[src/rtl/mem_port_pkg.sv]
// Shared types and helpers for the data memory port: FSM states, access size
// codes and the byte-lane mask generator.
package mem_port_pkg;

    localparam int WORD_BYTES = 4;

    typedef enum logic [1:0] {
        IDLE,
        ACC0,
        ACC1,
        RESP
    } state_e;

    typedef enum logic [1:0] {
        SZ_B,
        SZ_H,
        SZ_W,
        SZ_BAD
    } size_e;

    // Exactly one select must be set; anything else is an invalid request.
    function automatic size_e decode_size(input logic b_e, input logic h_e, input logic w_e);
        size_e sz;
        case ({b_e, h_e, w_e})
            3'b100:  sz = SZ_B;
            3'b010:  sz = SZ_H;
            3'b001:  sz = SZ_W;
            default: sz = SZ_BAD;
        endcase
        return sz;
    endfunction

    // Lanes touched across two consecutive words: [3:0] first word, [7:4] second.
    function automatic logic [2*WORD_BYTES-1:0] lane_mask(input size_e sz, input logic [1:0] off);
        logic [2*WORD_BYTES-1:0] base;
        case (sz)
            SZ_B:    base = 8'h01;
            SZ_H:    base = 8'h03;
            SZ_W:    base = 8'h0F;
            default: base = 8'h00;
        endcase
        return base << off;
    endfunction

endpackage

[src/rtl/data_mem_port_if.sv]
// Core-side request/response and memory-bus signals of the data memory port.
// master = the port itself, slave = the core and memory around it.
interface data_mem_port_if #(
    parameter int MEM_AW = 30
);
    logic              req_valid;
    logic [31:0]       addr;
    logic              wr;
    logic              b_e;
    logic              h_e;
    logic              w_e;
    logic [31:0]       w_in;
    logic [15:0]       h_in;
    logic [7:0]        b_in;
    logic [31:0]       mrdout;
    logic              rd_valid;
    logic              done;
    logic              err;
    logic              busy;
    logic              mem_req;
    logic              mem_we;
    logic [MEM_AW-1:0] mem_addr;
    logic [3:0]        mem_be;
    logic [31:0]       mem_wdata;
    logic [31:0]       mem_rdata;
    logic              mem_ack;

    modport master (
        input  req_valid, addr, wr, b_e, h_e, w_e, w_in, h_in, b_in, mem_rdata, mem_ack,
        output mrdout, rd_valid, done, err, busy, mem_req, mem_we, mem_addr, mem_be, mem_wdata
    );

    modport slave (
        output req_valid, addr, wr, b_e, h_e, w_e, w_in, h_in, b_in, mem_rdata, mem_ack,
        input  mrdout, rd_valid, done, err, busy, mem_req, mem_we, mem_addr, mem_be, mem_wdata
    );

endinterface

[src/rtl/byte_lane_align.sv]
// Combinational lane steering: positions store data onto byte lanes of two
// consecutive words and extracts/masks load data back to a right-justified word.
module byte_lane_align
    import mem_port_pkg::*;
(
    input  size_e       size_i,
    input  logic [1:0]  off_i,
    input  logic [31:0] w_i,
    input  logic [15:0] h_i,
    input  logic [7:0]  b_i,
    input  logic [31:0] lo_i,
    input  logic [23:0] hi_i,
    output logic [7:0]  mask_o,
    output logic [31:0] wdata_lo_o,
    output logic [31:0] wdata_hi_o,
    output logic [31:0] rdata_o
);

    logic [31:0] data;
    logic [63:0] wide;
    logic [31:0] extract;
    logic [31:0] size_mask;

    assign mask_o = lane_mask(size_i, off_i);

    always_comb begin
        // NOTE: each variable gets a default first so no path can infer a latch.
        data      = 32'h0;
        size_mask = 32'h0;
        case (size_i)
            SZ_B: begin
                data      = {24'h0, b_i};
                size_mask = 32'h0000_00FF;
            end
            SZ_H: begin
                data      = {16'h0, h_i};
                size_mask = 32'h0000_FFFF;
            end
            SZ_W: begin
                data      = w_i;
                size_mask = 32'hFFFF_FFFF;
            end
            default: ;
        endcase
    end

    assign wide       = {32'h0, data} << {off_i, 3'b000};
    assign wdata_lo_o = wide[31:0];
    assign wdata_hi_o = wide[63:32];

    // Only the low three bytes of the second word can ever reach the result.
    always_comb begin
        extract = lo_i;
        case (off_i)
            2'd1:    extract = {hi_i[7:0],  lo_i[31:8]};
            2'd2:    extract = {hi_i[15:0], lo_i[31:16]};
            2'd3:    extract = {hi_i[23:0], lo_i[31:24]};
            default: extract = lo_i;
        endcase
    end

    assign rdata_o = extract & size_mask;

endmodule

[src/rtl/data_mem_port.sv]
// Memory-side access stage: turns a sized byte-address request into one or two
// word transactions with byte enables, with per-transaction ack timeout.
module data_mem_port
    import mem_port_pkg::*;
#(
    parameter int TIMEOUT = 16,
    parameter int MEM_AW  = 30
) (
    input logic             clk,
    input logic             rst_n,
    data_mem_port_if.master bus
);

    localparam int CW = $clog2(TIMEOUT + 1);

    state_e            state_q, state_d;
    logic [31:0]       addr_q;
    logic              wr_q;
    size_e             size_q;
    logic [31:0]       w_q;
    logic [15:0]       h_q;
    logic [7:0]        b_q;
    logic [31:0]       lo_q;
    logic [CW-1:0]     cnt_q;
    logic              mem_req_q;
    logic              rd_valid_q;
    logic              done_q;
    logic              err_q;
    logic [31:0]       mrdout_q;

    size_e             size_in;
    logic              in_acc;
    logic              ack_fire;
    logic              tmo;
    logic              finish_ok;
    logic              split;
    logic [7:0]        mask;
    logic [31:0]       wdata_lo;
    logic [31:0]       wdata_hi;
    logic [31:0]       rd_lo;
    logic [23:0]       rd_hi;
    logic [31:0]       rd_data;
    logic [MEM_AW-1:0] word_addr;
    logic              mem_we;
    logic [MEM_AW-1:0] mem_addr;
    logic [3:0]        mem_be;
    logic [31:0]       mem_wdata;

    assign size_in   = decode_size(bus.b_e, bus.h_e, bus.w_e);
    assign in_acc    = (state_q == ACC0) || (state_q == ACC1);
    assign ack_fire  = in_acc && bus.mem_ack;
    assign tmo       = in_acc && !bus.mem_ack && (cnt_q == CW'(TIMEOUT - 1));
    assign split     = |mask[7:4];
    assign word_addr = addr_q[MEM_AW+1:2];

    // The first word comes straight off the bus on a single access, else from lo_q.
    assign rd_lo = (state_q == ACC0) ? bus.mem_rdata : lo_q;
    assign rd_hi = (state_q == ACC1) ? bus.mem_rdata[23:0] : 24'h0;

    byte_lane_align u_align (
        .size_i     (size_q),
        .off_i      (addr_q[1:0]),
        .w_i        (w_q),
        .h_i        (h_q),
        .b_i        (b_q),
        .lo_i       (rd_lo),
        .hi_i       (rd_hi),
        .mask_o     (mask),
        .wdata_lo_o (wdata_lo),
        .wdata_hi_o (wdata_hi),
        .rdata_o    (rd_data)
    );

    always_comb begin
        state_d = state_q;
        case (state_q)
            IDLE: if (bus.req_valid) state_d = (size_in == SZ_BAD) ? RESP : ACC0;
            ACC0: begin
                if (bus.mem_ack)  state_d = split ? ACC1 : RESP;
                else if (tmo)     state_d = RESP;
            end
            ACC1: if (bus.mem_ack || tmo) state_d = RESP;
            RESP: state_d = IDLE;
            default: state_d = IDLE;
        endcase
    end

    assign finish_ok = ack_fire && (state_d == RESP);

    always_comb begin
        mem_we    = 1'b0;
        mem_addr  = '0;
        mem_be    = 4'h0;
        mem_wdata = 32'h0;
        case (state_q)
            ACC0: begin
                mem_we    = wr_q;
                mem_addr  = word_addr;
                mem_be    = mask[3:0];
                mem_wdata = wdata_lo;
            end
            ACC1: begin
                mem_we    = wr_q;
                mem_addr  = word_addr + MEM_AW'(1);
                mem_be    = mask[7:4];
                mem_wdata = wdata_hi;
            end
            default: ;
        endcase
    end

    always_ff @(posedge clk) begin
        // NOTE: non-blocking assignments so every register samples pre-edge values.
        if (!rst_n) begin
            state_q    <= IDLE;
            addr_q     <= 32'h0;
            wr_q       <= 1'b0;
            size_q     <= SZ_BAD;
            w_q        <= 32'h0;
            h_q        <= 16'h0;
            b_q        <= 8'h0;
            lo_q       <= 32'h0;
            cnt_q      <= '0;
            mem_req_q  <= 1'b0;
            rd_valid_q <= 1'b0;
            done_q     <= 1'b0;
            err_q      <= 1'b0;
            mrdout_q   <= 32'h0;
        end else begin
            state_q    <= state_d;
            mem_req_q  <= (state_d == ACC0) || (state_d == ACC1);
            done_q     <= (state_d == RESP);
            err_q      <= tmo || ((state_q == IDLE) && bus.req_valid && (size_in == SZ_BAD));
            rd_valid_q <= finish_ok && !wr_q;
            if (finish_ok && !wr_q) mrdout_q <= rd_data;
            if ((state_q == IDLE) && bus.req_valid) begin
                addr_q <= bus.addr;
                wr_q   <= bus.wr;
                size_q <= size_in;
                w_q    <= bus.w_in;
                h_q    <= bus.h_in;
                b_q    <= bus.b_in;
            end
            if ((state_q == ACC0) && bus.mem_ack) lo_q <= bus.mem_rdata;
            // Counter restarts on every state change, so each transaction gets a full budget.
            if ((state_d != state_q) || !in_acc) cnt_q <= '0;
            else                                 cnt_q <= cnt_q + CW'(1);
        end
    end

    assign bus.mem_req   = mem_req_q;
    assign bus.mem_we    = mem_we;
    assign bus.mem_addr  = mem_addr;
    assign bus.mem_be    = mem_be;
    assign bus.mem_wdata = mem_wdata;
    assign bus.mrdout    = mrdout_q;
    assign bus.rd_valid  = rd_valid_q;
    assign bus.done      = done_q;
    assign bus.err       = err_q;
    assign bus.busy      = (state_q != IDLE);

endmodule
[src/flat_wrapper.sv]
// flat-port wrapper written by rule: the top's interface ports become plain ports
module data_mem_port_flat import mem_port_pkg::*;
#(
    parameter int TIMEOUT = 16,
    parameter int MEM_AW  = 30
)
  (clk, rst_n, bus_req_valid, bus_addr, bus_wr, bus_b_e, bus_h_e, bus_w_e, bus_w_in, bus_h_in, bus_b_in, bus_mem_rdata, bus_mem_ack, bus_mrdout, bus_rd_valid, bus_done, bus_err, bus_busy, bus_mem_req, bus_mem_we, bus_mem_addr, bus_mem_be, bus_mem_wdata);
  data_mem_port_if #(.MEM_AW(MEM_AW)) bus_i ();
  input logic clk;
  input logic rst_n;
  input wire logic [$bits(bus_i.req_valid)-1:0] bus_req_valid;
  input wire logic [$bits(bus_i.addr)-1:0] bus_addr;
  input wire logic [$bits(bus_i.wr)-1:0] bus_wr;
  input wire logic [$bits(bus_i.b_e)-1:0] bus_b_e;
  input wire logic [$bits(bus_i.h_e)-1:0] bus_h_e;
  input wire logic [$bits(bus_i.w_e)-1:0] bus_w_e;
  input wire logic [$bits(bus_i.w_in)-1:0] bus_w_in;
  input wire logic [$bits(bus_i.h_in)-1:0] bus_h_in;
  input wire logic [$bits(bus_i.b_in)-1:0] bus_b_in;
  input wire logic [$bits(bus_i.mem_rdata)-1:0] bus_mem_rdata;
  input wire logic [$bits(bus_i.mem_ack)-1:0] bus_mem_ack;
  output wire logic [$bits(bus_i.mrdout)-1:0] bus_mrdout;
  output wire logic [$bits(bus_i.rd_valid)-1:0] bus_rd_valid;
  output wire logic [$bits(bus_i.done)-1:0] bus_done;
  output wire logic [$bits(bus_i.err)-1:0] bus_err;
  output wire logic [$bits(bus_i.busy)-1:0] bus_busy;
  output wire logic [$bits(bus_i.mem_req)-1:0] bus_mem_req;
  output wire logic [$bits(bus_i.mem_we)-1:0] bus_mem_we;
  output wire logic [$bits(bus_i.mem_addr)-1:0] bus_mem_addr;
  output wire logic [$bits(bus_i.mem_be)-1:0] bus_mem_be;
  output wire logic [$bits(bus_i.mem_wdata)-1:0] bus_mem_wdata;
  assign bus_i.req_valid = bus_req_valid;
  assign bus_i.addr = bus_addr;
  assign bus_i.wr = bus_wr;
  assign bus_i.b_e = bus_b_e;
  assign bus_i.h_e = bus_h_e;
  assign bus_i.w_e = bus_w_e;
  assign bus_i.w_in = bus_w_in;
  assign bus_i.h_in = bus_h_in;
  assign bus_i.b_in = bus_b_in;
  assign bus_i.mem_rdata = bus_mem_rdata;
  assign bus_i.mem_ack = bus_mem_ack;
  assign bus_mrdout = bus_i.mrdout;
  assign bus_rd_valid = bus_i.rd_valid;
  assign bus_done = bus_i.done;
  assign bus_err = bus_i.err;
  assign bus_busy = bus_i.busy;
  assign bus_mem_req = bus_i.mem_req;
  assign bus_mem_we = bus_i.mem_we;
  assign bus_mem_addr = bus_i.mem_addr;
  assign bus_mem_be = bus_i.mem_be;
  assign bus_mem_wdata = bus_i.mem_wdata;
  data_mem_port #(.TIMEOUT(TIMEOUT), .MEM_AW(MEM_AW)) u_core (.clk(clk), .rst_n(rst_n), .bus(bus_i));
endmodule
[config.mk]
export PLATFORM = asap7
export DESIGN_NAME = data_mem_port_flat
export DESIGN_NICKNAME = d
export VERILOG_FILES = /design/src/rtl/mem_port_pkg.sv /design/src/rtl/data_mem_port_if.sv /design/src/rtl/byte_lane_align.sv /design/src/rtl/data_mem_port.sv /design/src/flat_wrapper.sv
export SDC_FILE = /design/constraint.sdc
export NUM_CORES = 1
export LEC_CHECK = 0
export ABC_AREA = 1
export BUFFER_PORTS_ARGS = -buffer_cell BUFx2_ASAP7_75t_R
export CAP_MARGIN = 20
export CORE_MARGIN = 0.5
export CORE_UTILIZATION = 50
export CORNER = BC
export DETAILED_ROUTE_END_ITERATION = 12
export PLACE_DENSITY = 0.81
export SETUP_SLACK_MARGIN = 40.0
export SLEW_MARGIN = 10
export SYNTH_ARGS = -nofsm -noshare
export SYNTH_HDL_FRONTEND = slang
export SYNTH_HIERARCHICAL = 1
export SYNTH_MINIMUM_KEEP_SIZE = 0
export SYNTH_SLANG_ARGS = --single-unit
[constraint.sdc]
# times in ps, capacitances in fF
create_clock -name clk -period 600 [get_ports clk]
set_input_delay 120 -clock clk [delete_from_list [all_inputs] [get_ports clk]]
set_output_delay 120 -clock clk [all_outputs]
set_load 1 [all_outputs]
* Word level (Yosys, flattened, before mapping) *
Index checks and enable logic that the tools add are counted.

word-level totals
  output and inout bits = 104
  logic and storage cells = 77
  register bits after elaboration = 166
  bits of input ports = 128

cells by class
  bitwise logic cells = 2
  eq/ne operators = 17
  shift-type cells = 2
  mux-type cells = 18
  $add $sub $neg = 2
  reductions and logical operators = 22

operator list
  kind                     number
  $pmux W32 S3             3
  $pmux W32 S2             1
  $shl A32 B5 Y64          1
  $pmux W30 S2             1
  $and A32 B32 Y32         1
  $mux W32                 1
  $add A30 B1 Y30 const B  1
  $mux W24                 1
  $eq A2 B2 Y1 const B     8
  $pmux W4 S3              1
  $mux W2                  5
  $eq A2 B1 Y1 const B     4
  $logic_and A1 B1 Y1      8
  $pmux W2 S4              1
  $pmux W4 S2              1
  $shl A4 B2 Y8            1
  $pmux W2 S3              1
  $add A5 B1 Y5 const B    1
  $eq A5 B4 Y1 const B     1
  $logic_or A1 B1 Y1       5
  $logic_not A2 Y1         2
  $reduce_or A2 Y1         2
  $reduce_or A4 Y1         1
  $eq A3 B1 Y1 const B     1
  other kinds (7)          10

* Longest topological paths before layout *
Gate-level depths: netlist of run 1.

  word-level depth = 10
  mapped depth = 17
  gate-level depth less buffers = 13

* Modules after synthesis *
The synthesis of run 1 kept the hierarchy.

modules (own cells, without submodules)
  module           times used  area each (sq um)  cells each  seq. area each (sq um)
  data_mem_port    1           130.506            1043        48.406
  byte_lane_align  1           38.797             357         0.000

* Least setup slack after synthesis of run 1 *
No wires, ideal clock.

  path kind = register to output
  from = register u_core.addr_q[2]
  to = output bus_mem_addr[24]
  cell stages (with the launch flop) = 10
  slack = 275.4 ps
  arrival = 204.6 ps
  path through = DFFHQNx1 -> NOR2x1 -> NAND2x1 -> NOR2x1 -> AND3x1 -> NAND2x1 -> NOR2x1 -> NAND2x1 -> AND2x2 -> NOR2x1

on the way
  cells in the longest elaborated chain, start to end = 2

ends and longest elaborated chain
  item                    line                  source
  from (decl)             data_mem_port.sv:17   logic [31:0] addr_q;
  from (signal assigned)  data_mem_port.sv:137  addr_q <= bus.addr;
  $add A30 B1 Y30         data_mem_port.sv:104  mem_addr = word_addr + MEM_AW'(1);
  $pmux W30 S2            data_mem_port.sv:95   case (state_q)
  to (decl)               flat_wrapper.sv:29    output wire logic [$bits(bus_i.mem_addr)-1:0] bus_mem_addr;

No other way between the ends.

* Worst setup path in the final report of run 1 *
  from = register u_core.state_q[1]
  to = output bus_mem_addr[10]

on the way
  cells in the longest elaborated chain, start to end = 2
  elaborated cells on any way between the ends = 3
  classes of those cells = 2 x eq/ne; 1 x mux

ends and longest elaborated chain
  item                                          line                  source
  from (decl)                                   data_mem_port.sv:16   state_e state_q, state_d;
  from (signal assigned)                        data_mem_port.sv:130  state_q <= state_d;
  $eq A2 B2 Y1 or $eq A2 B1 Y1 (tied branches)  data_mem_port.sv:95
  $pmux W30 S2 *                                data_mem_port.sv:95

Mark *: on every way between the ends. The rest lies on a longest branch, timed or not.

==> tab_implementation.tex, run 1 <==
\begin{tabular}{lr}
\hline
Metric & Value \\
\hline
\multicolumn{2}{l}{\textbf{Status}} \\
\quad Result of the run & finished, final reports clean \\
\multicolumn{2}{l}{\textbf{Die}} \\
\quad Number of rows in the core area & 68 \\
\quad Starting density of the core & 50.22\% \\
\quad Number of top-level design ports & between 200 and 250 \\
\quad Die width & 19.40 µm \\
\quad Placeable core region & 337.1 µm² \\
\quad Vertical extent of the die & 19.40 µm \\
\quad Die Footprint & between 300 and 400 µm² \\
\multicolumn{2}{l}{\textbf{Clocking}} \\
\quad Hold-fix buffers, CTS & 0 \\
\quad Clock transition time at the flip-flop clock pins of the worst setup and hold paths & 13 ps \\
\quad Num CTS Buffers & 17 \\
\quad Worst skew pair latency & 65 ps \\
\quad Sinks on the clock net & $\sim$170 \\
\quad Maximum clock insertion buffer count & 2 \\
\quad Number of setup buffers added after CTS & 0 \\
\quad Clock tree from TritonCTS & built \\
\quad Number of H-tree levels & 4 \\
\quad Count of cells resized by post-cts repair & 0 \\
\quad Clk Tree Root Cell & BUFx4\_ASAP7\_75t\_R \\
\multicolumn{2}{l}{\textbf{Setup path}} \\
\quad Arrival time reported for the critical path endpoint & 415 ps \\
\quad Data required time of the worst path & 480 ps \\
\quad Type of the worst setup path & reg2out \\
\quad Element type at the critical path end & output pin \\
\quad Startpoint type of the worst setup path & flop \\
\quad Critical path's slowest cell & INVx1\_ASAP7\_75t\_R \\
\quad Most repeated library cell on the critical path & NOR2x2\_ASAP7\_75t\_R \\
\quad Delay of the slowest critical-path stage & 71 ps \\
\quad Cell-by-cell listing of the critical path & INVx5 > NOR2x2 > NOR2x2 > INVx1 > AND2x2 > OA21x2 > BUFx2 \\
\quad Highest net fanout along the worst path & 55 \\
\multicolumn{2}{l}{\textbf{Pwr}} \\
\quad Power density over the cells & 7578 mW/mm² \\
\quad Worst ir drop on vdd & approximately 3000 µV \\
\quad Static Leak & 0.1173 µW \\
\quad Overall power & 1425 µW \\
\multicolumn{2}{l}{\textbf{Place}} \\
\quad Placed instance area & 181.1 µm² \\
\quad Post-DP HPWL & 2855 µm \\
\quad Global placement routability congestion & $\sim$0.58 \\
\quad Number of port buffers & 231 \\
\multicolumn{2}{l}{\textbf{Timing}} \\
\quad Final slew viol count & 0 \\
\quad RSZ-0062 raised after global routing & false \\
\quad TNS Setup & 0 ps \\
\quad Slew at the pin with the worst max-slew slack & 210.4 ps \\
\quad Highest clock rate & 1869 MHz \\
\quad Worst slew slack as a fraction of its limit & between 30\% and 40\% \\
\quad Share of the clock period used by the worst path & 89.19\% \\
\quad Clock skew & approximately 4.3 ps \\
\quad Final setup vio count & 0 \\
\quad Minimum clock period after layout & between 500 and 600 ps \\
\quad Hold Fails Final Rpt & 0 \\
\multicolumn{2}{l}{\textbf{Logic synthesis}} \\
\quad Sequential area share after synthesis & between 20\% and 30\% \\
\quad Gate Count Post-Synth & 1400 \\
\quad Number of distinct library cells after synthesis & 39 \\
\quad Combined area of all synthesized cells & between 150 and 200 µm² \\
\quad Flip-flop and latch count after synthesis & 166 \\
\quad Post-synthesis average cell area & 0.1209 µm² \\
\quad Ys Warns & 34 \\
\multicolumn{2}{l}{\textbf{Layout}} \\
\quad Final nets & 1675 \\
\quad Area Growth Syn to Fin & 11.04\% \\
\quad Diode count & 0 \\
\quad Fraction of final layout cells sized beyond drive strength 1 & 40.19\% \\
\quad Finished layout cell area & 188.0 µm² \\
\multicolumn{2}{l}{\textbf{Global route}} \\
\quad Vias in the first global route & around 12000 \\
\quad Global-route wire length before repair & $\sim$6000 µm \\
\quad Largest net degree at the start of global routing & 82 \\
\quad Global-route usage over all layers & roughly 12\% \\
\quad Congestion Overflow GR & 0 \\
\multicolumn{2}{l}{\textbf{Hold path}} \\
\quad Class of the tightest hold or removal check & reg2reg \\
\multicolumn{2}{l}{\textbf{Drt}} \\
\quad Via/cell ratio & 7.758 \\
\quad Per-cell routed wire length & 2.306 µm \\
\quad Length of the first detailed-routing pass in iterations & 4 \\
\quad Number of remaining DRC errors & 0 \\
\quad Final routed wirelength across all metal layers & 3911 µm \\
\quad Via count & 13160 \\
\quad Number of nets with antenna violations after routing & 0 \\
\quad Starting DRT DRC Count & about 400 \\
\multicolumn{2}{l}{\textbf{Job}} \\
\quad Max-cap violations & 0 \\
\hline
\end{tabular}
-- cell usage after synthesis, drive strengths merged --
cell type | instances | area, µm²
AND2 | 54 | 5.890
AND3 | 66 | 5.774
AND4 | 4 | 0.4082
AO21 | 72 | 6.299
AO22 | 101 | 13.25
AO32 | 1 | 0.1166
AOI21 | 42 | 4.899
AOI211 | 1 | 0.1750
AOI22 | 1 | 0.1458
BUF | 125 | 10.92
DFFHQN | 166 | 48.41
INV | 150 | 6.838
NAND2 | 102 | 9.040
NAND3 | 48 | 7.829
NOR2 | 124 | 12.31
NOR3 | 2 | 0.3208
OA21 | 207 | 21.13
OA211 | 42 | 4.899
OAI21 | 65 | 7.582
OAI22 | 3 | 0.4374
OR2 | 4 | 0.3499
OR3 | 3 | 0.2624
OR4 | 10 | 1.021
TIELO | 1 | 0.04374
XNOR2 | 3 | 0.4811
XOR2 | 3 | 0.4811
-- cell usage in the layout (no fill, tap or decap), types with 3 or more instances in the layout --
cell type / instances
AND2x2_ASAP7_75t_R: 34
AND2x4_ASAP7_75t_R: 20
AND3x1_ASAP7_75t_R: 66
AND4x1_ASAP7_75t_R: 4
AO21x1_ASAP7_75t_R: 72
AO22x1_ASAP7_75t_R: 101
AOI21x1_ASAP7_75t_R: 42
BUFx10_ASAP7_75t_R: 16
BUFx12_ASAP7_75t_R: 3
BUFx16f_ASAP7_75t_R: 3
BUFx2_ASAP7_75t_R: 232
BUFx24_ASAP7_75t_R: 3
BUFx3_ASAP7_75t_R: 10
DFFHQNx1_ASAP7_75t_R: 166
INVx1_ASAP7_75t_R: 142
INVx2_ASAP7_75t_R: 4
NAND2x1_ASAP7_75t_R: 100
NAND3x1_ASAP7_75t_R: 46
NOR2x1_ASAP7_75t_R: 99
NOR2x2_ASAP7_75t_R: 25
OA211x2_ASAP7_75t_R: 42
OA21x2_ASAP7_75t_R: 207
OAI21x1_ASAP7_75t_R: 65
OAI22x1_ASAP7_75t_R: 3
OR2x2_ASAP7_75t_R: 4
OR3x1_ASAP7_75t_R: 3
OR4x1_ASAP7_75t_R: 10
TIELOx1_ASAP7_75t_R: 9
XNOR2x2_ASAP7_75t_R: 3
XOR2x2_ASAP7_75t_R: 3
-- registers in the layout, summed over array words and instances, names as in the netlist, 2 cells and up --
name               flops
u_core/h_q            16
u_core/size_q          2
u_core/b_q             8
u_core/lo_q           32
u_core/bus.mrdout     32
u_core/w_q            32
u_core/state_q         2
u_core/addr_q         32
u_core/cnt_q           5
-- routing by layer --
layer | wire [µm] | share of wire [%] | track usage, %
M5 | 81 | 2.1 | 2.431
M4 | 478 | 12 | 4.337
M6 | 0 | 0 | 0
M2 | 1516 | 39 | 30.49
M7 | 0 | 0 | 0
M3 | 1835 | 47 | 23.34
-- power breakdown --
part | leakage (µW) | switching [µW] | total [µW] | internal [µW]
Clock | 0.00590 | 173 | 448 | 275
Combinational | 0.0845 | 261 | 462 | 201
Sequential | 0.0269 | 30.5 | 515 | 484
-- critical path, delay by kind of cell, from the launching register on --
kind                   cells  cell delay, ps
AND/OR/NAND/NOR            3             143
buffers and inverters      3             111
flip-flops                 1              68
AO/OA/AOI/OAI              1              16
-- final timing paths --
path	start	end	slack, ps	cells past startpoint
min reg2reg	u_core/bus.mrdout[30]$_SDFFE_PN0P_	u_core/bus.mrdout[30]$_SDFFE_PN0P_	48	2
max reg2reg	u_core/state_q[1]$_SDFF_PN0_	u_core/bus.mrdout[10]$_SDFFE_PN0P_	125	9
max	u_core/state_q[1]$_SDFF_PN0_	bus_mem_addr[10]	65	7
min	u_core/bus.mrdout[30]$_SDFFE_PN0P_	u_core/bus.mrdout[30]$_SDFFE_PN0P_	48	2
-- cell type report --
type,count,area (µm²)
tap,136,3.966
inverter,150,6.867
clock inverter,5,0.4811
clock buffer,27,5.759
fill,1742,149.1
tie,9,0.3937
multi-input combinational,958,103.2
sequential,166,48.41
timing repair buffer,245,18.90
-- per-stage QoR --
stage	utilization, %	worst slack [ps]	instances	hold WS [ps]
2_1_floorplan	-	275.4	1408	45.53
4_1_cts	55.58	65.44	1694	47.96
5_1_grt	55.77	47.98	1696	49.26
3_5_place_dp	53.73	132.6	1662	47.31
3_3_place_gp	53.63	143.5	1661	47.63
6_report	55.77	64.85	1696	48.11
-- logic make-up (layout without fill, tap and decap cells) --
family	Yosys count	count (layout)	synth area share, %
flip-flops	166	166	28.59
buffers and inverters	275	427	10.49
XOR/XNOR	6	6	0.5684
AND/OR/NAND/NOR	417	417	25.52
AO/OA/AOI/OAI	535	535	34.81
other	1	9	0.02584
(Power assumes the default switching activity.)
==> inputs of run 2 (changes only) <==
- ABC_AREA: 1 -> unset
==> run 2 against run 1 <==
  * Clock power shrank 4%
  * Final cell count shrank 6.2%
  * Die area fell by 6.1%
  * Clock-buffer cell count decreased by 5
  * Register-to-register slack better by 29 ps
  * Worst setup slack improved by 48 ps
  * Highest routed layer unchanged
==> tab_implementation.tex, run 2 <==
\begin{tabular}{lr}
\hline
Metric & Value \\
\hline
\multicolumn{2}{l}{\textbf{Drt}} \\
\quad M2 layer wirelength in the final routing & 1412 µm (was 1516 µm) \\
\quad Length of the first detailed-routing pass in iterations & 4 (unchanged) \\
\quad Via count & 12630 (was 13160) \\
\quad Number of remaining DRC errors & 0 (unchanged) \\
\quad M4 layer wire length in the routed design & 518 µm (was 478 µm) \\
\quad Per-cell routed wire length & 2.296 µm (was 2.306 µm) \\
\quad Via/cell ratio & 7.937 (was 7.758) \\
\quad Final routed wirelength across all metal layers & 3653 µm (was 3911 µm) \\
\quad Starting DRT DRC Count & 455 (was 402) \\
\quad Number of nets with antenna violations after routing & 0 (unchanged) \\
\quad M3 wire len & 1624 µm (was 1835 µm) \\
\multicolumn{2}{l}{\textbf{Die}} \\
\quad Die width & 18.80 µm (was 19.40 µm) \\
\quad Vertical extent of the die & 18.80 µm (was 19.40 µm) \\
\quad Number of top-level design ports & 232 (unchanged) \\
\quad Number of rows in the core area & 65 (was 68) \\
\quad Placeable core region & 310.8 µm² (was 337.1 µm²) \\
\quad Die Footprint & 353.5 µm² (was 376.4 µm²) \\
\quad Starting density of the core & 50.98\% (was 50.22\%) \\
\multicolumn{2}{l}{\textbf{Logic synthesis}} \\
\quad Gate Count Post-Synth & 1319 (was 1400) \\
\quad Sequential area share after synthesis & 30.55\% (was 28.59\%) \\
\quad Number of distinct library cells after synthesis & 32 (was 39) \\
\quad Ys Warns & 34 (unchanged) \\
\quad Most common library cells after synthesis & OA211x2\_ASAP7\_75t\_R, DFFHQNx1\_ASAP7\_75t\_R, BUFx2\_ASAP7\_75t\_R (was OA21x2\_ASAP7\_75t\_R, DFFHQNx1\_ASAP7\_75t\_R, INVx1\_ASAP7\_75t\_R) \\
\quad Most instantiated flip-flop cell in the synthesis netlist & DFFHQNx1\_ASAP7\_75t\_R (unchanged) \\
\quad Fraction of registers with async set/reset & 0\% (unchanged) \\
\quad Flip-flop and latch count after synthesis & 166 (unchanged) \\
\quad Combined area of all synthesized cells & 158.5 µm² (was 169.3 µm²) \\
\quad Post-synthesis average cell area & 0.1201 µm² (was 0.1209 µm²) \\
\quad Largest cells by area after synthesis & DFFHQNx1\_ASAP7\_75t\_R, OA211x2\_ASAP7\_75t\_R, AND2x2\_ASAP7\_75t\_R (was DFFHQNx1\_ASAP7\_75t\_R, OA21x2\_ASAP7\_75t\_R, AO22x1\_ASAP7\_75t\_R) \\
\quad Library cell occupying the most area in the post-synthesis netlist & DFFHQNx1\_ASAP7\_75t\_R (unchanged) \\
\quad Fraction of post-synthesis cell area in the top cell type by area & 30.55\% (was 28.59\%) \\
\quad Count leader, synth & OA211x2\_ASAP7\_75t\_R (was OA21x2\_ASAP7\_75t\_R) \\
\multicolumn{2}{l}{\textbf{Layout}} \\
\quad Area Growth Syn to Fin & 10.54\% (was 11.04\%) \\
\quad Fraction of final layout cells sized beyond drive strength 1 & 49.14\% (was 40.19\%) \\
\quad Most used cells in the layout excluding fill and tap cells & BUFx2\_ASAP7\_75t\_R, OA211x2\_ASAP7\_75t\_R, DFFHQNx1\_ASAP7\_75t\_R (was BUFx2\_ASAP7\_75t\_R, OA21x2\_ASAP7\_75t\_R, DFFHQNx1\_ASAP7\_75t\_R) \\
\quad Diode count & 0 (unchanged) \\
\quad Most common library cell in the layout ignoring fill and taps & BUFx2\_ASAP7\_75t\_R (unchanged) \\
\quad Final nets & 1576 (was 1675) \\
\quad Filler Cell Count & 1595 (was 1742) \\
\multicolumn{2}{l}{\textbf{Timing}} \\
\quad Minimum clock period after layout & 487.0 ps (was 535.2 ps) \\
\quad RSZ-0062 raised after global routing & false (unchanged) \\
\quad Slew at the pin with the worst max-slew slack & 259.9 ps (was 210.4 ps) \\
\quad WHS & 47.42 ps (was 48.11 ps) \\
\quad Hold Fails Final Rpt & 0 (unchanged) \\
\quad TNS Setup & 0 ps (unchanged) \\
\quad Highest clock rate & 2054 MHz (was 1869 MHz) \\
\quad Clock skew & 4.463 ps (was 4.263 ps) \\
\quad Final slew viol count & 0 (unchanged) \\
\quad Final setup vio count & 0 (unchanged) \\
\quad Share of the clock period used by the worst path & 81.16\% (was 89.19\%) \\
\quad Worst slew slack as a fraction of its limit & 18.78\% (was 34.26\%) \\
\multicolumn{2}{l}{\textbf{Setup path}} \\
\quad Critical path's slowest cell & INVx2\_ASAP7\_75t\_R (was INVx1\_ASAP7\_75t\_R) \\
\quad Element type at the critical path end & output pin (unchanged) \\
\quad Data required time of the worst path & 480 ps (about the same) \\
\quad Delay of the slowest critical-path stage & 84 ps (was 71 ps) \\
\quad Path depth of the worst reg2reg path & 11 (was 9) \\
\quad Cell-by-cell listing of the critical path & INVx1 > INVx2 > AND3x2 > AO221x1 > AO22x1 > AO22x1 > BUFx2 (was INVx5 > NOR2x2 > NOR2x2 > INVx1 > AND2x2 > OA21x2 > BUFx2) \\
\quad Setup slack of the most critical reg-to-reg path & 154 ps (was 125 ps) \\
\quad Most repeated library cell on the critical path & AO22x1\_ASAP7\_75t\_R (was NOR2x2\_ASAP7\_75t\_R) \\
\quad Top delay family on crit path & buffers and inverters (was simple AND/OR/NAND/NOR gates) \\
\quad Startpoint type of the worst setup path & flop (unchanged) \\
\quad Type of the worst setup path & reg2out (unchanged) \\
\quad Worst flop-to-flop path endpoint & u\_core/bus.mrdout[15]\$\_SDFFE\_PN0P\_ (was u\_core/bus.mrdout[10]\$\_SDFFE\_PN0P\_) \\
\quad Levels on crit path & 7 (unchanged) \\
\quad Endpoint of the most critical setup path & bus\_mem\_wdata[17] (was bus\_mem\_addr[10]) \\
\quad Highest net fanout along the worst path & 52 (was 55) \\
\quad Number of buffers and inverters on the critical path & 3 (unchanged) \\
\quad R2r startpoint & u\_core/size\_q[0]\$\_SDFFE\_PN1P\_ (was u\_core/state\_q[1]\$\_SDFF\_PN0\_) \\
\quad Arrival time reported for the critical path endpoint & 367 ps (was 415 ps) \\
\quad Start point of the critical path & u\_core/addr\_q[0]\$\_SDFFE\_PN0P\_ (was u\_core/state\_q[1]\$\_SDFF\_PN0\_) \\
\multicolumn{2}{l}{\textbf{Clocking}} \\
\quad Hold-fix buffers, CTS & 0 (unchanged) \\
\quad Count of cells resized by post-cts repair & 0 (unchanged) \\
\quad Worst skew pair latency & 64 ps (was 65 ps) \\
\quad Sinks on the clock net & 166 (unchanged) \\
\quad Maximum clock insertion buffer count & 2 (unchanged) \\
\quad Num CTS Buffers & 17 (unchanged) \\
\quad Number of setup buffers added after CTS & 0 (unchanged) \\
\quad Number of H-tree levels & 4 (unchanged) \\
\quad Clock transition time at the flip-flop clock pins of the worst setup and hold paths & 13 ps (about the same) \\
\quad Clock tree from TritonCTS & built (unchanged) \\
\quad Clk Tree Root Cell & BUFx4\_ASAP7\_75t\_R (unchanged) \\
\multicolumn{2}{l}{\textbf{Hold path}} \\
\quad Class of the tightest hold or removal check & reg2reg (unchanged) \\
\quad Start point of the worst min-delay path & u\_core/cnt\_q[3]\$\_SDFF\_PP0\_ (was u\_core/bus.mrdout[30]\$\_SDFFE\_PN0P\_) \\
\multicolumn{2}{l}{\textbf{Pwr}} \\
\quad Overall power & 1368 µW (was 1425 µW) \\
\quad Power density over the cells & 7806 mW/mm² (was 7578 mW/mm²) \\
\quad Static Leak & 0.1191 µW (was 0.1173 µW) \\
\quad Worst ir drop on vdd & 2329 µV (was 2996 µV) \\
\multicolumn{2}{l}{\textbf{Global route}} \\
\quad Global-route usage over all layers & 12.24\% (was 12.39\%) \\
\quad Largest net degree at the start of global routing & 104 (was 82) \\
\quad Vias in the first global route & 10890 (was 11770) \\
\quad Congestion Overflow GR & 0 (unchanged) \\
\quad Global-route wire length before repair & 5529 µm (was 6045 µm) \\
\multicolumn{2}{l}{\textbf{Job}} \\
\quad Max-cap violations & 0 (unchanged) \\
\multicolumn{2}{l}{\textbf{Place}} \\
\quad Number of port buffers & 231 (unchanged) \\
\quad Global placement routability congestion & 0.6166 (was 0.5836) \\
\quad Post-DP HPWL & 2605 µm (was 2855 µm) \\
\multicolumn{2}{l}{\textbf{Status}} \\
\quad Result of the run & finished, final reports clean (unchanged) \\
\hline
\end{tabular}
==> run 2: logic make-up after synthesis <==
family          synth area share (%)
simple gates                   25.40
compound gates                 30.67
buf+inv                        10.72
flops                          30.55
xor+xnor                       2.631
other cells                  0.02760
==> run 2: metal layers <==
layer	up-vias	track usage, %	part of all wire (%)
M1	4918	-	-
M2	6537	31.19	39
M3	1037	22.23	44
M4	136	4.155	14
M5	0	2.520	2.7
M6	0	0	0
M7	-	0	0
==> run 2: worst min path at each step <==
stage / end / slack, ps / depth (start not counted)
6_report: u_core/cnt_q[3]$_SDFF_PP0_ / 47 / 2
5_1_grt: u_core/cnt_q[3]$_SDFF_PP0_ / 48 / 2
4_1_cts: u_core/cnt_q[3]$_SDFF_PP0_ / 47 / 2
3_5_place_dp: u_core/cnt_q[3]$_SDFF_PP0_ / 46 / 2
3_3_place_gp: u_core/cnt_q[3]$_SDFF_PP0_ / 45 / 2
2_1_floorplan: u_core/cnt_q[3]$_SDFF_PP0_ / 44 / 2
==> run 2: final cells by class <==
type                            count  area, µm²  area share, %
Timing Repair Buffer              242      17.80          10.16
Sequential cell                   166      48.41          27.63
Tap cell                          130      3.791          2.164
Multi-Input combinational cell    899      93.11          53.15
Inverter                          113      5.074          2.896
Clock buffer                       22      4.870          2.780
Clock inverter                     10      1.735         0.9904
Tie cell                            9     0.3937         0.2247
==> run 2: power breakdown <==
part           switching, µW  leakage, µW  internal [µW]
Sequential              27.4       0.0269            484
Clock                    188      0.00563            244
Combinational            205       0.0866            219
==> run 2: worst min-delay path: stages (launching register included) <==
cell and delay [ps]:
DFFHQNx1_ASAP7_75t_R 40, NAND2x1_ASAP7_75t_R 7, AND3x1_ASAP7_75t_R 12
==> run 2: per-stage QoR <==
step / std cells / instance area [µm²] / setup slack, ps / util (%)
2_1_floorplan: 1327 / 158.8 / 278.4 / -
3_3_place_gp: 1559 / 168.6 / 170.8 / 54.23
3_5_place_dp: 1559 / 168.6 / 166.9 / 54.23
4_1_cts: 1591 / 175.2 / 117.3 / 56.36
5_1_grt: 1591 / 175.2 / 99.98 / 56.36
6_report: 1591 / 175.2 / 113.0 / 56.36
==> inputs of run 3 (changes only) <==
- clock period: 600 -> 467 ps (I/O delays scaled with it)
==> run 3 against run 2 <==
  * Cell area increased by 0.72%
  * Critical endpoint is now bus_mem_wdata[1]
  * Global-route usage down 0.16 points
  * Clock skew increased by 0.95 ps
  * Wire length decreased by 0.82%
  * First-iteration DRC count increased by 5.9%
  * Utilization rose by 0.40 points
  * Critical path type unchanged
  * Highest routed layer unchanged
  * Worst setup slack worse by 57 ps
  * Total power increased by 28%
  * Largest power group unchanged
  * Largest cell class unchanged
==> tab_implementation.tex, run 3 (same netlist as run 2, synthesis figures left out) <==
\begin{tabular}{lr}
\hline
Metric & Value \\
\hline
\multicolumn{2}{l}{\textbf{Status}} \\
\quad Result of the run & finished, final reports clean (unchanged) \\
\multicolumn{2}{l}{\textbf{Clocking}} \\
\quad Clock transition time at the flip-flop clock pins of the worst setup and hold paths & 14 ps (was 13 ps) \\
\quad Num CTS Buffers & 17 (unchanged) \\
\quad Worst skew pair latency & 65 ps (was 64 ps) \\
\quad Hold-fix buffers, CTS & 0 (unchanged) \\
\quad Clock tree from TritonCTS & built (unchanged) \\
\quad Number of H-tree levels & 4 (unchanged) \\
\quad Sinks on the clock net & 166 (unchanged) \\
\quad Clk Tree Root Cell & BUFx4\_ASAP7\_75t\_R (unchanged) \\
\quad Maximum clock insertion buffer count & 2 (unchanged) \\
\multicolumn{2}{l}{\textbf{Timing}} \\
\quad Final slew viol count & 0 (unchanged) \\
\quad RSZ-0062 raised after global routing & false (unchanged) \\
\quad Highest clock rate & 2435 MHz \\
\quad Minimum clock period after layout & 410.6 ps \\
\quad Clock skew & 5.418 ps (was 4.463 ps) \\
\quad Share of the clock period used by the worst path & 87.93\% \\
\quad TNS Setup & 0 ps (unchanged) \\
\quad Slew at the pin with the worst max-slew slack & 242.1 ps (was 259.9 ps) \\
\quad Hold Fails Final Rpt & 0 (unchanged) \\
\quad Final setup vio count & 0 (unchanged) \\
\quad WHS & 45.95 ps (was 47.42 ps) \\
\quad Worst slew slack as a fraction of its limit & 24.35\% (was 18.78\%) \\
\multicolumn{2}{l}{\textbf{Place}} \\
\quad Post-DP HPWL & 2635 µm (was 2605 µm) \\
\quad Global placement routability congestion & 0.6029 (was 0.6166) \\
\quad Number of port buffers & 231 (unchanged) \\
\quad Placed cells & 1563 (was 1559) \\
\multicolumn{2}{l}{\textbf{Setup path}} \\
\quad Element type at the critical path end & output pin (unchanged) \\
\quad Startpoint type of the worst setup path & flop (unchanged) \\
\quad Endpoint of the most critical setup path & bus\_mem\_wdata[1] (was bus\_mem\_wdata[17]) \\
\quad Start point of the critical path & u\_core/addr\_q[0]\$\_SDFFE\_PN0P\_ (unchanged) \\
\quad Path depth of the worst reg2reg path & 12 (was 11) \\
\quad R2r startpoint & u\_core/size\_q[0]\$\_SDFFE\_PN1P\_ (unchanged) \\
\quad Highest net fanout along the worst path & 52 (unchanged) \\
\quad Data required time of the worst path & 374 ps (was 480 ps) \\
\quad Type of the worst setup path & reg2out (unchanged) \\
\quad Worst flop-to-flop path endpoint & u\_core/bus.mrdout[7]\$\_SDFFE\_PN0P\_ (was u\_core/bus.mrdout[15]\$\_SDFFE\_PN0P\_) \\
\quad Setup slack of the most critical reg-to-reg path & 61 ps (was 154 ps) \\
\quad Arrival time reported for the critical path endpoint & 317 ps (was 367 ps) \\
\multicolumn{2}{l}{\textbf{Drt}} \\
\quad Number of remaining DRC errors & 0 (unchanged) \\
\quad Via/cell ratio & 7.942 (was 7.937) \\
\quad Final routed wirelength across all metal layers & 3623 µm (was 3653 µm) \\
\quad Length of the first detailed-routing pass in iterations & 4 (unchanged) \\
\quad Per-cell routed wire length & 2.271 µm (was 2.296 µm) \\
\quad Via count & 12670 (was 12630) \\
\quad Number of nets with antenna violations after routing & 0 (unchanged) \\
\quad Starting DRT DRC Count & 482 (was 455) \\
\multicolumn{2}{l}{\textbf{Global route}} \\
\quad Congestion Overflow GR & 0 (unchanged) \\
\quad Vias in the first global route & 10930 (was 10890) \\
\quad Global-route usage over all layers & 12.08\% (was 12.24\%) \\
\quad Global-route wire length before repair & 5481 µm (was 5529 µm) \\
\quad Largest net degree at the start of global routing & 70 (was 104) \\
\multicolumn{2}{l}{\textbf{Die}} \\
\quad Die Footprint & 353.5 µm² (unchanged) \\
\quad Vertical extent of the die & 18.80 µm (unchanged) \\
\quad Number of top-level design ports & 232 (unchanged) \\
\quad Die width & 18.80 µm (unchanged) \\
\quad Number of rows in the core area & 65 (unchanged) \\
\quad Placeable core region & 310.8 µm² (unchanged) \\
\quad Starting density of the core & 50.98\% (unchanged) \\
\multicolumn{2}{l}{\textbf{Job}} \\
\quad Max-cap violations & 0 (unchanged) \\
\multicolumn{2}{l}{\textbf{Layout}} \\
\quad Fraction of final layout cells sized beyond drive strength 1 & 49.28\% (was 49.14\%) \\
\quad Diode count & 0 (unchanged) \\
\quad Non-filler cells in the finished layout & 1595 (was 1591) \\
\quad Area Growth Syn to Fin & 11.34\% (was 10.54\%) \\
\quad Final nets & 1580 (was 1576) \\
\quad Most used cells in the layout excluding fill and tap cells & BUFx2\_ASAP7\_75t\_R, OA211x2\_ASAP7\_75t\_R, DFFHQNx1\_ASAP7\_75t\_R (unchanged) \\
\quad Filler Cell Count & 1603 (was 1595) \\
\quad Most common library cell in the layout ignoring fill and taps & BUFx2\_ASAP7\_75t\_R (unchanged) \\
\multicolumn{2}{l}{\textbf{Pwr}} \\
\quad Static Leak & 0.1196 µW (was 0.1191 µW) \\
\quad Power density over the cells & 9924 mW/mm² (was 7806 mW/mm²) \\
\quad Overall power & 1751 µW (was 1368 µW) \\
\quad Worst ir drop on vdd & 3468 µV (was 2329 µV) \\
\multicolumn{2}{l}{\textbf{Hold path}} \\
\quad Class of the tightest hold or removal check & reg2reg (unchanged) \\
\hline
\end{tabular}
==> run 3: cell type report <==
type | count | area [µm²] | area share [%]
Clock inverter | 11 | 2.829 | 1.603
Timing Repair Buffer | 246 | 18.27 | 10.35
Inverter | 113 | 5.088 | 2.884
Multi-Input combinational cell | 899 | 93.11 | 52.77
Clock buffer | 21 | 4.549 | 2.578
Tie cell | 9 | 0.3937 | 0.2231
Sequential cell | 166 | 48.41 | 27.44
Tap cell | 130 | 3.791 | 2.149
==> run 3: what timing repair did <==
item	in CTS	in global routing
endpoints found under the setup margin	6	0
gates resized for setup	1	0
setup buffers	0	0
==> run 3: worst max-delay path, cell delays in order, from the launching register on <==
cell	delay, ps
DFFHQNx1_ASAP7_75t_R	36
INVx1_ASAP7_75t_R	8
BUFx3_ASAP7_75t_R	31
INVx3_ASAP7_75t_R	49
AND3x2_ASAP7_75t_R	42
AO221x1_ASAP7_75t_R	26
AO22x1_ASAP7_75t_R	18
AO22x1_ASAP7_75t_R	19
BUFx2_ASAP7_75t_R	15
==> run 3: routing by layer <==
layer,global-route usage [%],wire length (µm),vias up
M1,-,-,4926
M2,30.17,1394,6625
M3,21.80,1605,971
M4,4.459,499,145
M5,2.930,123,0
M6,0,0,0
M7,0,0,-
==> run 3: worst min-delay path by stage <==
| stage | start | depth (start not counted) | slack [ps] | endpoint |
|---|---|---|---|---|
| floorplan | u_core/cnt_q[3]$_SDFF_PP0_ | 2 | 44 | u_core/cnt_q[3]$_SDFF_PP0_ |
| global placement | u_core/cnt_q[3]$_SDFF_PP0_ | 2 | 45 | u_core/cnt_q[3]$_SDFF_PP0_ |
| detailed placement | u_core/cnt_q[3]$_SDFF_PP0_ | 2 | 46 | u_core/cnt_q[3]$_SDFF_PP0_ |
| CTS | u_core/cnt_q[3]$_SDFF_PP0_ | 2 | 46 | u_core/cnt_q[3]$_SDFF_PP0_ |
| global route | bus_addr[30] | 2 | 44 | u_core/addr_q[30]$_SDFFE_PN0P_ |
| finish | u_core/cnt_q[3]$_SDFF_PP0_ | 2 | 46 | u_core/cnt_q[3]$_SDFF_PP0_ |
==> run 3: where the power goes <==
group | internal (µW) | total (µW) | leakage [µW] | switching (µW)
clock network | 300 | 552 | 0.00557 | 252
logic | 277 | 542 | 0.0871 | 264
registers | 622 | 657 | 0.0269 | 35.3
total | 1200 | 1750 | 0.120 | 552
==> run 3: metrics by stage <==
step,cell area [µm²],setup slack [ps],util (%)
final,176.4,56.38,56.76
after global routing,176.4,43.87,56.76
after CTS,176.4,56.28,56.76
after detailed placement,169.0,68.69,54.38
after global placement,169.0,72.96,54.38
after floorplan,158.8,172.0,-
